## config.mk

```make
export PLATFORM = ihp-sg13g2
export DESIGN_NAME = chunk_addsub
export DESIGN_NICKNAME = d
export VERILOG_FILES = /design/src/rtl/chunk_addsub.sv
export SDC_FILE = /design/constraint.sdc
export NUM_CORES = 1
export LEC_CHECK = 0
export BUFFER_PORTS_ARGS = -buffer_cell sg13g2_buf_2
export CORE_MARGIN = 24
export CORE_UTILIZATION = 40
export DETAILED_ROUTE_END_ITERATION = 6
export PLACE_DENSITY = 0.6
export SYNTH_ARGS = -nofsm -noshare
export SYNTH_HDL_FRONTEND = slang
export SYNTH_SLANG_ARGS = --single-unit
```

## constraint.sdc

```tcl
create_clock -name clk -period 3.3 [get_ports clk]
set_input_delay 0.165 -clock clk [delete_from_list [all_inputs] [get_ports clk]]
set_output_delay 0.165 -clock clk [all_outputs]
set_load 0.02 [all_outputs]
```

## src/rtl/chunk_addsub.sv

```systemverilog
`timescale 1ns/1ps
// chunk_addsub: multi-cycle N-bit adder/subtractor that processes one K-bit slice per clock.
// Latency: start accepted at edge 0 -> busy in cycles 1..M, done pulse in cycle M+1 (M = N/K).
// Backpressure: start is ignored while busy; a start in the done cycle is accepted back-to-back.
// Optional feature: define SATURATE_EN to clamp the result on signed overflow (default: wrap).
module chunk_addsub #(
    parameter int N = 16,
    parameter int K = 4
) (
    input  logic         clk,
    input  logic         rst_n,
    input  logic         start,
    input  logic         sub,
    input  logic [N-1:0] x,
    input  logic [N-1:0] y,
    input  logic         carryin,
    output logic         busy,
    output logic         done,
    output logic [N-1:0] sum,
    output logic         carryout,
    output logic         overflow
);

    localparam int M  = N / K;
    localparam int IW = (M > 1) ? $clog2(M) : 1;
    localparam logic [IW-1:0] LAST = IW'(M - 1);

    // Reject configurations that cannot be cut into whole slices.
    if (K < 1 || N < 1 || (N % K) != 0) begin : g_bad_cfg
        $error("chunk_addsub: N must be a nonzero multiple of K");
    end

    typedef enum logic [1:0] {
        IDLE = 2'd0,
        RUN  = 2'd1,
        DONE = 2'd2
    } state_t;

    state_t        state;
    logic [N-1:0]  a_reg;     // latched x
    logic [N-1:0]  b_reg;     // latched y, inverted for subtract
    logic [N-1:0]  acc;       // slices completed so far (never visible on sum)
    logic          c_reg;     // carry out of the previous slice
    logic [IW-1:0] idx;       // slice currently being added

    int            base;
    logic [K-1:0]  a_sl;
    logic [K-1:0]  b_sl;
    logic [K:0]    slice_full;
    logic          msb_cin;
    logic          ovf_next;
    logic [N-1:0]  full_res;
    logic [N-1:0]  res_out;
    logic          accept;

    // Start is honoured only when no operation is in flight.
    assign accept = start && (state != RUN);

    // Slice adder plus final-result assembly and overflow detection for the last slice.
    always_comb begin
        base       = int'(idx) * K;
        a_sl       = a_reg[base +: K];
        b_sl       = b_reg[base +: K];
        slice_full = {1'b0, a_sl} + {1'b0, b_sl} + {{K{1'b0}}, c_reg};
        // Carry into the slice MSB recovered from the sum bit, so K=1 needs no special case.
        msb_cin    = slice_full[K-1] ^ a_sl[K-1] ^ b_sl[K-1];
        ovf_next   = msb_cin ^ slice_full[K];
        full_res   = acc;
        full_res[base +: K] = slice_full[K-1:0];
        res_out    = full_res;
`ifdef SATURATE_EN
        // On overflow both effective operands share x's sign, which is the sign of the true result.
        if (ovf_next) begin
            res_out = a_reg[N-1] ? {1'b1, {(N-1){1'b0}}} : {1'b0, {(N-1){1'b1}}};
        end
`else
        // Wrapping build: the modulo-2^N result is used as-is.
`endif
    end

    // Control FSM with working registers and registered outputs.
    always_ff @(posedge clk or negedge rst_n) begin
        if (!rst_n) begin
            state    <= IDLE;
            a_reg    <= '0;
            b_reg    <= '0;
            acc      <= '0;
            c_reg    <= 1'b0;
            idx      <= '0;
            busy     <= 1'b0;
            done     <= 1'b0;
            sum      <= '0;
            carryout <= 1'b0;
            overflow <= 1'b0;
        end else begin
            done <= 1'b0;
            case (state)
                IDLE, DONE: begin
                    if (accept) begin
                        // Subtract is x + ~y + ~borrow_in.
                        a_reg <= x;
                        b_reg <= sub ? ~y : y;
                        c_reg <= sub ? ~carryin : carryin;
                        acc   <= '0;
                        idx   <= '0;
                        busy  <= 1'b1;
                        state <= RUN;
                    end else begin
                        state <= IDLE;
                    end
                end
                RUN: begin
                    acc[base +: K] <= slice_full[K-1:0];
                    c_reg          <= slice_full[K];
                    idx            <= idx + 1'b1;
                    if (idx == LAST) begin
                        // Results are published only here, never mid-operation.
                        sum      <= res_out;
                        carryout <= slice_full[K];
                        overflow <= ovf_next;
                        busy     <= 1'b0;
                        done     <= 1'b1;
                        state    <= DONE;
                    end
                end
                default: begin
                    busy  <= 1'b0;
                    state <= IDLE;
                end
            endcase
        end
    end

endmodule
```

==> summary.md, run 1 <==
| Metric | Value |
|---|---|
| Mapped Nets | `312` |
| # setup viols final | `0` |
| CTS tree | `done` |
| Port Buffer Count | `56` |
| Area Growth Syn to Fin | `17.3%` |
| Htree depth | `4` |
| Worst min-delay path class | `in2reg` |
| Post-CTS setup buffers | `0` |
| Crit-path cells | `buf_1 -> mux4_1 -> a22oi_1 -> a221oi_1 -> o21ai_1 -> a221oi_1` |
| Number of global-route vias before repair | `2427` |
| FF+latch count, synth | `69` |
| Top post-synthesis cells by area | `dfrbpq_1 (57%), mux2_1 (9.8%), xnor2_1 (5.7%), mux4_1 (5.2%), o21ai_1 (4.6%)` |
| Number of remaining DRC errors | `0` |
| CP endpoint kind | `flop` |
| Critical R2R Capture | `c_reg` |
| CP delay by family, top | `compound AO/OA/AOI/OAI gates` |
| CTS Buffer Depth | `2` |
| Warnings from Yosys | `1` |
| Die footprint | `28700 sq um` |
| Gr ovfl total | `0` |
| Failing checks | `max-fanout violations` |
| Die Span X | `170 um` |
| Share of layout cells above drive strength 1 | `19.7%` |
| Clk_skew | `3.40 ps` |
| DIE HEIGHT | `170 um` |
| Fmax | `543 MHz` |
| Max VDD drop | `7.97 mV` |
| I/O pins | `57` |
| Status | `complete, but fails checks` |
| Reg2reg start | `idx[0]` |
| Pwr/cell area | `518 nW/um^2` |
| Most common cell on crit path | `a221oi_1` |
| Initial DRC count | `123` |
| Yosys cell types | `26` |
| Max-fanout violation count | `1` |
| Core ar. | `14200 sq um` |
| Synth area leader | `dfrbpq_1` |
| TritonCTS buffer count | `17` |
| WHS Path Cells | `2` |
| # Taps | `0` |
| First-pass GRT wire length | `15500 um` |
| TritonCTS Sinks | `slightly below 70` |
| WHS | `26.6 ps` |
| Post-DP HPWL | `7710 um` |
| Gp weighted congestion | `0.494` |
| Starting Density | `41.5%` |
| CP peak stage delay | `410 ps` |
| CP Class | `reg2reg` |
| Syn Area/Cell | `approximately 21 sq um` |
| Arr. time, crit path | `2030 ps` |
| Clk Tree Root Cell | `buf_4` |
| Pre-Repair DR Iteration Count | `4` |
| Largest net degree at the start of global routing | `17` |
| Worst Hold Path EP | `a_reg[6]` |
| Worst hold start | `x[6]` |
| Routed WL per cell | `roughly 26 um` |
| Crit path max fanout | `6` |
| Worst path required time | `about 3500 ps` |
| Final wirelength | `9800 um` |
| Max-cap viol count | `0` |
| # diodes | `0` |
| Final worst-path cycle share | `a little under three fifths` |
| Antenna violations before repair | `0` |
| Pleak | `498 nW` |
| Crit path buf inv count | `1` |
| Worst slew margin | `83.0%` |
| Number of vias per cell | `roughly 6.0` |
| Via count | `2203` |
| Seq/Total Area, Yosys | `57.2%` |
| Cell row count | `31` |
| Nets | `398` |
| Hold violation count in the final report | `0` |
| Flop2flop setup slack | `1460 ps` |
| Tmin final | `approximately 1800 ps` |
| CP max-delay cell | `a221oi_1` |
| Synthesized cell area | `5910 sq um` |
| Mapped Cells | `275` |
| Fill cells | `821` |
| Antenna viol nets, final | `0` |
| Worst-Margin Slew | `427 ps` |
| Cells on worst reg2reg path | `6` |
| Post-synth top area share | `57.2%` |
| Skew-Pair Late Insertion Delay | `330 ps` |
| CTS clk-pin slew, worst paths | `30 ps` |
| Gr usage total | `4.86%` |
| Setup tns final | `0 ps` |
| Final Max Slew Viols | `0` |
| Worst setup SP type | `flop` |
| RSZ-0062 raised after global routing | `false` |
-- stage by stage --
stage,worst slack [ps],power (mW),cell area (sq um),utilization (%),std cells
after CTS,1460,3.62,6860,48.2,366
after detailed placement,1450,3.02,6410,45.0,338
final,1460,3.59,6930,48.7,370
after floorplan,2060,2.71,5910,-,275
after global routing,1260,3.82,6930,48.7,370
after global placement,1520,3.00,6410,45.0,338
-- worst register-to-register path: cells and delay by family (launching register included) --
| family | cells | stage delay (ps) |
|---|---|---|
| buffers and inverters | 1 | 280 |
| DFF | 1 | 270 |
| AOI/OAI and AO/OA | 4 | 850 |
| muxes | 1 | 310 |
-- layer usage --
metal | routed length, um | global-route usage [%] | vias up
Metal2 | 4870 | 11.0 | 972
Metal5 | 0 | 0 | -
Metal3 | 4770 | 8.58 | 23
Metal1 | - | - | 1208
Metal4 | 154 | 0.0942 | 0
-- repair_timing --
item / 4_1_cts / 5_1_grt
hold endpoints to repair: 0 / 4
setup endpoints to repair: 0 / 0
hold buffers: 0 / 4
resized for setup: 0 / 0
-- Yosys cell counts --
cell type,number
buf_2,5
nor2_1,6
buf_1,13
dfrbpq_1,69
and3_1,1
or2_1,4
nor4_1,4
a22oi_1,1
nand3_1,6
inv_1,5
mux2_1,32
nand4_1,1
buf_16,1
a221oi_1,6
mux4_1,8
nand2b_1,6
nand2_1,29
xnor2_1,23
buf_4,1
xor2_1,2
a21oi_1,4
and2_1,4
nor2b_1,2
nor3_1,8
o21ai_1,30
a21o_1,4
-- layout by cell type (no fill, tap or decap), drive strengths merged --
| cell type | Yosys | routed |
|---|---|---|
| dfrbpq | 69 | 69 |
| buf | 20 | 100 |
| xor2 | 2 | 2 |
| and3 | 1 | 1 |
| a21oi | 4 | 4 |
| a22oi | 1 | 1 |
| dlygate4sd3 | 0 | 4 |
| nand4 | 1 | 1 |
| nand3 | 6 | 6 |
| mux2 | 32 | 32 |
| and2 | 4 | 4 |
| nor4 | 4 | 4 |
| nand2 | 29 | 29 |
| xnor2 | 23 | 23 |
| nor2b | 2 | 2 |
| a221oi | 6 | 6 |
| nor3 | 8 | 8 |
| a21o | 4 | 4 |
| nor2 | 6 | 6 |
| mux4 | 8 | 8 |
| inv | 5 | 16 |
| o21ai | 30 | 30 |
| nand2b | 6 | 6 |
| or2 | 4 | 4 |
-- worst max-delay path by stage --
stage,start,endpoint,slack (ps),cells after the start
5_1_grt,idx[0],c_reg,1260,6
4_1_cts,idx[0],c_reg,1460,6
2_1_floorplan,idx[0],c_reg,2060,7
3_5_place_dp,idx[0],c_reg,1450,6
6_report,idx[0],c_reg,1460,6
3_3_place_gp,idx[0],c_reg,1520,6
-- cell type report --
class                           count  area (sq um)  share of cell area (%)
Clock buffer                       17           392                    5.66
Clock inverter                     11          59.9                   0.864
Inverter                            5          27.2                   0.393
Multi-Input combinational cell    181          2300                    33.2
Sequential cell                    69          3380                    48.8
Timing Repair Buffer               87           769                    11.1
-- report_power, final --
part / internal [mW] / total [mW] / switching [mW]
Sequential: 1.66 / 1.79 / 0.132
Clock: 0.374 / 0.600 / 0.225
Combinational: 0.555 / 1.19 / 0.638
-- kinds of logic after synthesis --
family,after synthesis,share of synthesized area [%]
XOR/XNOR,25,6.14
AO/OA/AOI/OAI,45,7.74
AND/OR/NAND/NOR,71,10.0
buffers and inverters,25,3.84
flip-flops,69,57.2
multiplexers,40,15.0
No activity file was read; power rests on OpenSTA's default activity.
==> inputs of run 2 (changes only) <==
- ABC_AREA: default -> 1
- PLACE_DENSITY: 0.6 -> 0.63
- clock period: 3.3 -> 1.6 ns (I/O delays scaled with it)
==> summary.md, run 2 <==
| Metric | Value |
|---|---|
| Status | `complete, but fails checks (unchanged)` |
| Failing checks | `max-fanout violations (unchanged)` |
| Die footprint | `28900 sq um (was 28700 sq um)` |
| CP endpoint kind | `flop (unchanged)` |
| Htree depth | `4 (unchanged)` |
| Share of layout cells above drive strength 1 | `19.1% (was 19.7%)` |
| Worst-Margin Slew | `283 ps (was 427 ps)` |
| Synth area leader | `dfrbpq_1 (unchanged)` |
| Initial DRC count | `89 (was 123)` |
| CTS Buffer Depth | `2 (unchanged)` |
| Final worst-path cycle share | `92.5% (was 55.8%)` |
| Wire length on Metal2 | `6620 um (was 4870 um)` |
| Gr usage total | `6.00% (was 4.86%)` |
| Xor and xnor area share after synthesis | `5.13% (was 6.14%)` |
| Simple-gate share of the synthesized area | `18.2% (was 10.0%)` |
| Post-place setup slack | `10.6 ps (was 1450 ps)` |
| CP Class | `reg2reg (unchanged)` |
| Largest family of logic cells by synthesized area | `simple AND/OR/NAND/NOR gates (was multiplexers)` |
| Worst min-delay path class | `in2reg (unchanged)` |
| Number of vias per cell | `5.59 (was 5.95)` |
| RSZ-0062 raised after global routing | `false (unchanged)` |
| Fmax | `676 MHz (was 543 MHz)` |
| DIE HEIGHT | `170 um (about the same)` |
| Antenna viol nets, final | `0 (unchanged)` |
| Top cells by count, synth | `dfrbpq_1 (69), nand2_1 (62), o21ai_1 (36), a21oi_1 (30), nor2_1 (27) (was dfrbpq_1 (69), mux2_1 (32), o21ai_1 (30), nand2_1 (29), xnor2_1 (23))` |
| DR top layer | `Metal4 (unchanged)` |
| Fill cells | `806 (was 821)` |
| Gr ovfl total | `0 (unchanged)` |
| Cells on worst reg2reg path | `11 (was 6)` |
| Largest net degree at the start of global routing | `17 (unchanged)` |
| Post-DP HPWL | `9260 um (was 7710 um)` |
| Clk pwr share | `15.8% (was 16.7%)` |
| Via count | `2776 (was 2203)` |
| Most common cell after layout, fill and taps aside | `dfrbpq_1 (unchanged)` |
| Worst setup SP type | `flop (unchanged)` |
| Final Max Slew Viols | `0 (unchanged)` |
| Number of remaining DRC errors | `0 (unchanged)` |
| TritonCTS buffer count | `17 (unchanged)` |
| Synthesized cell area | `5950 sq um (was 5910 sq um)` |
| I/O pins | `57 (unchanged)` |
| Yosys cell types | `21 (was 26)` |
| FF+latch count, synth | `69 (unchanged)` |
| Reg2reg start | `idx[1] (was idx[0])` |
| Mapped Nets | `386 (was 312)` |
| CTS tree | `done (unchanged)` |
| TritonCTS Sinks | `69 (unchanged)` |
| # setup viols final | `0 (unchanged)` |
| Starting Density | `41.6% (was 41.5%)` |
| Area Growth Syn to Fin | `29.1% (was 17.3%)` |
| Arr. time, crit path | `1680 ps (was 2030 ps)` |
| P_sw | `2.50 mW (was 0.995 mW)` |
| Syn Area/Cell | `17.0 sq um (was 21.5 sq um)` |
| Crit path max fanout | `8 (was 6)` |
| Max-fanout violation count | `1 (unchanged)` |
| Worst slew margin | `88.7% (was 83.0%)` |
| Crit path launch | `idx[1] (was idx[0])` |
| Register area | `3380 sq um (about the same)` |
| Clk Tree Root Cell | `buf_4 (unchanged)` |
| Top post-synthesis cells by area | `dfrbpq_1 (57%), nand2_1 (7.6%), o21ai_1 (5.5%), a21oi_1 (4.6%), xnor2_1 (4.4%) (was dfrbpq_1 (57%), mux2_1 (9.8%), xnor2_1 (5.7%), mux4_1 (5.2%), o21ai_1 (4.6%))` |
| Port Buffer Count | `56 (unchanged)` |
| Pleak | `463 nW (was 498 nW)` |
| Pwr/cell area | `1030 nW/um^2 (was 518 nW/um^2)` |
| Gp weighted congestion | `0.499 (was 0.494)` |
| # Taps | `0 (unchanged)` |
| Critical Path Sink | `acc[6] (was c_reg)` |
| Metal4 wire len | `132 um (was 154 um)` |
| Pre-Repair DR Iteration Count | `4 (unchanged)` |
| Die Span X | `170 um (about the same)` |
| Mux share of post-synthesis cell area | `3.97% (was 15.0%)` |
| Multi-input gate area | `2290 sq um (was 2300 sq um)` |
| CTS clk-pin slew, worst paths | `30 ps (about the same)` |
| Hold violation count in the final report | `0 (unchanged)` |
| Core ar. | `14300 sq um (was 14200 sq um)` |
| Most frequent cells in the layout | `dfrbpq_1 (67), buf_2 (64), nand2_1 (61) (was dfrbpq_1 (69), buf_2 (56), mux2_1 (32))` |
| Pint | `5.41 mW (was 2.59 mW)` |
| Seq/Total Area, Yosys | `56.9% (was 57.2%)` |
| Clk_skew | `3.11 ps (was 3.40 ps)` |
| Max-cap viol count | `0 (unchanged)` |
| Final worst setup slack | `120 ps (was 1460 ps)` |
| # diodes | `0 (unchanged)` |
| Final wirelength | `12100 um (was 9800 um)` |
| DR WL Metal3 | `5390 um (was 4770 um)` |
| Flop2flop setup slack | `120 ps (was 1460 ps)` |
| Compound-Gate Fraction of Synth Area | `11.0% (was 7.74%)` |
| Antenna violations before repair | `0 (unchanged)` |
| Synth Flop Type | `dfrbpq_1 (unchanged)` |
| Routed WL per cell | `24.4 um (was 26.5 um)` |
| First-pass GRT wire length | `19400 um (was 15500 um)` |
| Nets | `525 (was 398)` |
| Warnings from Yosys | `1 (unchanged)` |
| Cell row count | `31 (unchanged)` |
| Skew-Pair Late Insertion Delay | `330 ps (about the same)` |
| Logic pwr share | `37.0% (was 33.3%)` |
| Setup tns final | `0 ps (unchanged)` |
| Number of global-route vias before repair | `3019 (was 2427)` |
| Mapped Cells | `349 (was 275)` |
| Tmin final | `1480 ps (was 1840 ps)` |
| Flop pwr share | `47.2% (was 50.0%)` |
| Most common cell in the synthesized netlist | `dfrbpq_1 (unchanged)` |
| Net Sw Frac | `31.6% (was 27.7%)` |
| Max VDD drop | `17.6 mV (was 7.97 mV)` |
| Worst path required time | `1800 ps (was 3490 ps)` |
| Critical R2R Capture | `acc[6] (was c_reg)` |
| Post-synth top area share | `56.9% (was 57.2%)` |
## run 2: critical path, cell delays in order, from the launching register on
cell      delay [ps]
dfrbpq_2         250
buf_2            140
nand3_1           90
nand2_1           50
nor2_1            50
nor2_1            80
a21oi_1           70
o21ai_1          170
xor2_1           160
buf_2            110
a21oi_1           80
o21ai_1          100
## run 2: worst min path at each step
| stage | start | to | slack [ps] | cells after the start |
|---|---|---|---|---|
| floorplan | rst_n | a_reg[0] | 180 | 0 |
| global placement | x[7] | a_reg[7] | 250 | 3 |
| detailed placement | x[7] | a_reg[7] | 250 | 3 |
| CTS | sub | b_reg[6] | 10 | 3 |
| global route | sub | b_reg[4] | 10 | 3 |
| finish | sub | b_reg[0] | 20 | 3 |
## run 2: through the flow
stage | total power, mW | cell area (sq um) | hold WS, ps | cells | util (%)
floorplan | 5.54 | 5950 | 177 | 349 | -
global placement | 6.32 | 6600 | 252 | 430 | 46.2
detailed placement | 6.38 | 6600 | 251 | 430 | 46.2
CTS | 7.74 | 7600 | 11.6 | 492 | 53.2
global route | 8.42 | 7680 | 14.3 | 497 | 53.7
finish | 7.91 | 7680 | 22.4 | 497 | 53.7
## run 2: power groups by stage
stage	logic, mW	registers [mW]	clock network (mW)
detailed placement	2.63	3.75	0
CTS	2.73	3.73	1.27
floorplan	1.78	3.75	0
global route	3.25	3.81	1.36
finish	2.92	3.74	1.25
global placement	2.58	3.74	0
## run 2: timing repair
action / CTS / global route
endpoints found under the hold margin: 35 / 0
setup buffers: 1 / 5
setup endpoints to repair: 2 / 23
resized for setup: 0 / 10
hold buffers: 33 / 0
pin swaps: 0 / 2
## run 2: cell type report
class | instances | area share [%]
clock buffer | 17 | 5.10
multi-input combinational | 240 | 29.8
timing repair buffer | 137 | 18.6
sequential | 69 | 44.1
inverter | 23 | 1.68
clock inverter | 11 | 0.780
## run 2: logic make-up (layout without fill, tap and decap cells)
logic type	Yosys count	after routing
compound gates	71	71
mux	13	13
xor+xnor	21	21
simple gates	135	135
buf+inv	40	188
flops	69	69
## run 2: routing by layer
layer   vias up  GRT usage, %
Metal5        -             0
Metal4        0             0
Metal3       29          9.69
Metal2     1252          14.9
Metal1     1495             -
==> inputs of run 3 (changes only) <==
- ABC_CLOCK_PERIOD_IN_PS: default -> 1400
- PLACE_DENSITY: 0.63 -> 0.6
- clock period: 1.6 -> 1.4 ns (I/O delays scaled with it)
==> summary.md, run 3 (synthesized netlist as in run 2, its figures left out) <==
| Metric | Value |
|---|---|
| Status | `complete, but fails checks (unchanged)` |
| Failing checks | `max-fanout violations, negative setup slack (was max-fanout violations)` |
| Worst slew margin | `87.7% (was 88.7%)` |
| # diodes | `0 (unchanged)` |
| Htree depth | `4 (unchanged)` |
| Max-cap viol count | `0 (unchanged)` |
| Clk_skew | `7.10 ps (was 3.11 ps)` |
| Die Span X | `170 um (unchanged)` |
| Number of remaining DRC errors | `0 (unchanged)` |
| Gr ovfl total | `0 (unchanged)` |
| Routed WL per cell | `23.2 um (was 24.4 um)` |
| Final Max Slew Viols | `0 (unchanged)` |
| Skew-Pair Late Insertion Delay | `340 ps (was 330 ps)` |
| Die footprint | `28900 sq um (unchanged)` |
| Port Buffer Count | `56 (unchanged)` |
| Initial DRC count | `152 (was 89)` |
| Gr usage total | `5.88% (was 6.00%)` |
| Starting Density | `41.6% (unchanged)` |
| Tmin final | `1460 ps (was 1480 ps)` |
| Worst path required time | `1610 ps (was 1800 ps)` |
| Number of vias per cell | `5.35 (was 5.59)` |
| Worst min-delay path class | `in2reg (unchanged)` |
| Pre-Repair DR Iteration Count | `4 (unchanged)` |
| RSZ-0062 raised after global routing | `true (was false)` |
| Number of global-route vias before repair | `2990 (was 3019)` |
| Hold violation count in the final report | `0 (unchanged)` |
| DR WL Metal3 | `5270 um (was 5390 um)` |
| Via count | `2809 (was 2776)` |
| Share of layout cells above drive strength 1 | `23.2% (was 19.1%)` |
| Antenna violations before repair | `0 (unchanged)` |
| Largest net degree at the start of global routing | `17 (unchanged)` |
| Wire length on Metal2 | `6690 um (was 6620 um)` |
| # setup viols final | `12 (was 0)` |
| WHS | `20.7 ps (was 22.4 ps)` |
| # Taps | `0 (unchanged)` |
| Metal4 wire len | `193 um (was 132 um)` |
| Fmax | `683 MHz (was 676 MHz)` |
| Cell row count | `31 (unchanged)` |
| Worst-Margin Slew | `310 ps (was 283 ps)` |
| Fill cells | `795 (was 806)` |
| CTS Buffer Depth | `2 (unchanged)` |
| Final wirelength | `12200 um (was 12100 um)` |
| Final worst setup slack | `-64.8 ps (was 120 ps)` |
| Most common cell after layout, fill and taps aside | `dfrbpq_1 (unchanged)` |
| DIE HEIGHT | `170 um (unchanged)` |
| Crit path max fanout | `7 (was 8)` |
| Final worst-path cycle share | `105% (was 92.5%)` |
| CTS clk-pin slew, worst paths | `30 ps (about the same)` |
| Most frequent cells in the layout | `dfrbpq_1 (67), buf_2 (66), buf_1 (60) (was dfrbpq_1 (67), buf_2 (64), nand2_1 (61))` |
| I/O pins | `57 (unchanged)` |
| Max-fanout violation count | `1 (unchanged)` |
| TritonCTS Sinks | `69 (unchanged)` |
| Arr. time, crit path | `1670 ps (was 1680 ps)` |
| Setup tns final | `-596 ps (was 0 ps)` |
| CTS tree | `done (unchanged)` |
| Core ar. | `14300 sq um (unchanged)` |
| CP endpoint kind | `flop (unchanged)` |
| Area Growth Syn to Fin | `35.1% (was 29.1%)` |
| Worst setup SP type | `flop (unchanged)` |
| Post-DP HPWL | `9190 um (was 9260 um)` |
| Nets | `553 (was 525)` |
| Antenna viol nets, final | `0 (unchanged)` |
| First-pass GRT wire length | `19100 um (was 19400 um)` |
| TritonCTS buffer count | `17 (unchanged)` |
| Gp weighted congestion | `0.508 (was 0.499)` |
| Clk Tree Root Cell | `buf_4 (unchanged)` |
| CP Class | `reg2reg (unchanged)` |
[run 3: layout make-up]
cell class | instances | area (sq um) | share of cell area [%]
clock buffers | 17 | 392 | 4.88
clock inverters | 11 | 59.9 | 0.745
inverters | 23 | 134 | 1.67
multi-input cells | 240 | 2370 | 29.5
flip-flops and latches | 69 | 3380 | 42.1
repair buffers | 165 | 1690 | 21.0
[run 3: worst max-delay path: stages (launching register included)]
cell and delay, ps:
dfrbpq_2 260, nor2_2 70, buf_1 80, buf_1 70
a22oi_1 80, nand3_1 130, xor2_1 180, xor2_1 160
buf_2 130, a21oi_1 90, o21ai_1 90
[run 3: final timing paths]
path                       startpoint         to  slack (ps)  depth (start not counted)
min                               sub   b_reg[5]          20                          3
max in group asynchronous       rst_n  b_reg[15]         650                          4
min reg2reg                    sum[8]     sum[8]         290                          2
max reg2reg                    idx[1]     sum[2]         -60                         10
min in group asynchronous       rst_n    sum[12]         280                          2
max                            idx[1]     sum[2]         -60                         10
[run 3: per-stage QoR]
stage	util, %	worst slack [ps]	std cells	area [sq um]
6_report	56.2	-64.8	525	8030
5_1_grt	56.2	-188	525	8030
4_1_cts	55.2	-9.91	522	7890
3_5_place_dp	47.6	-153	456	6800
2_1_floorplan	-	84.8	349	5950
3_3_place_gp	47.6	-163	456	6800
[run 3: layer usage]
layer   share of wire [%]  GRT usage (%)
Metal4                1.6              0
Metal5                  0              0
Metal3                 43           9.25
Metal2                 55           14.9
[run 3: repair_timing]
item,CTS,global route
pin swaps,3,10
setup endpoints to repair,25,25
resized for setup,13,25
setup buffers,4,3
hold buffers,34,0
hold endpoints to repair,33,0
Power of run 3 is left out: the tool's default activity adds up to more than one toggle a clock period on the data nets, which glitch-free logic cannot reach.
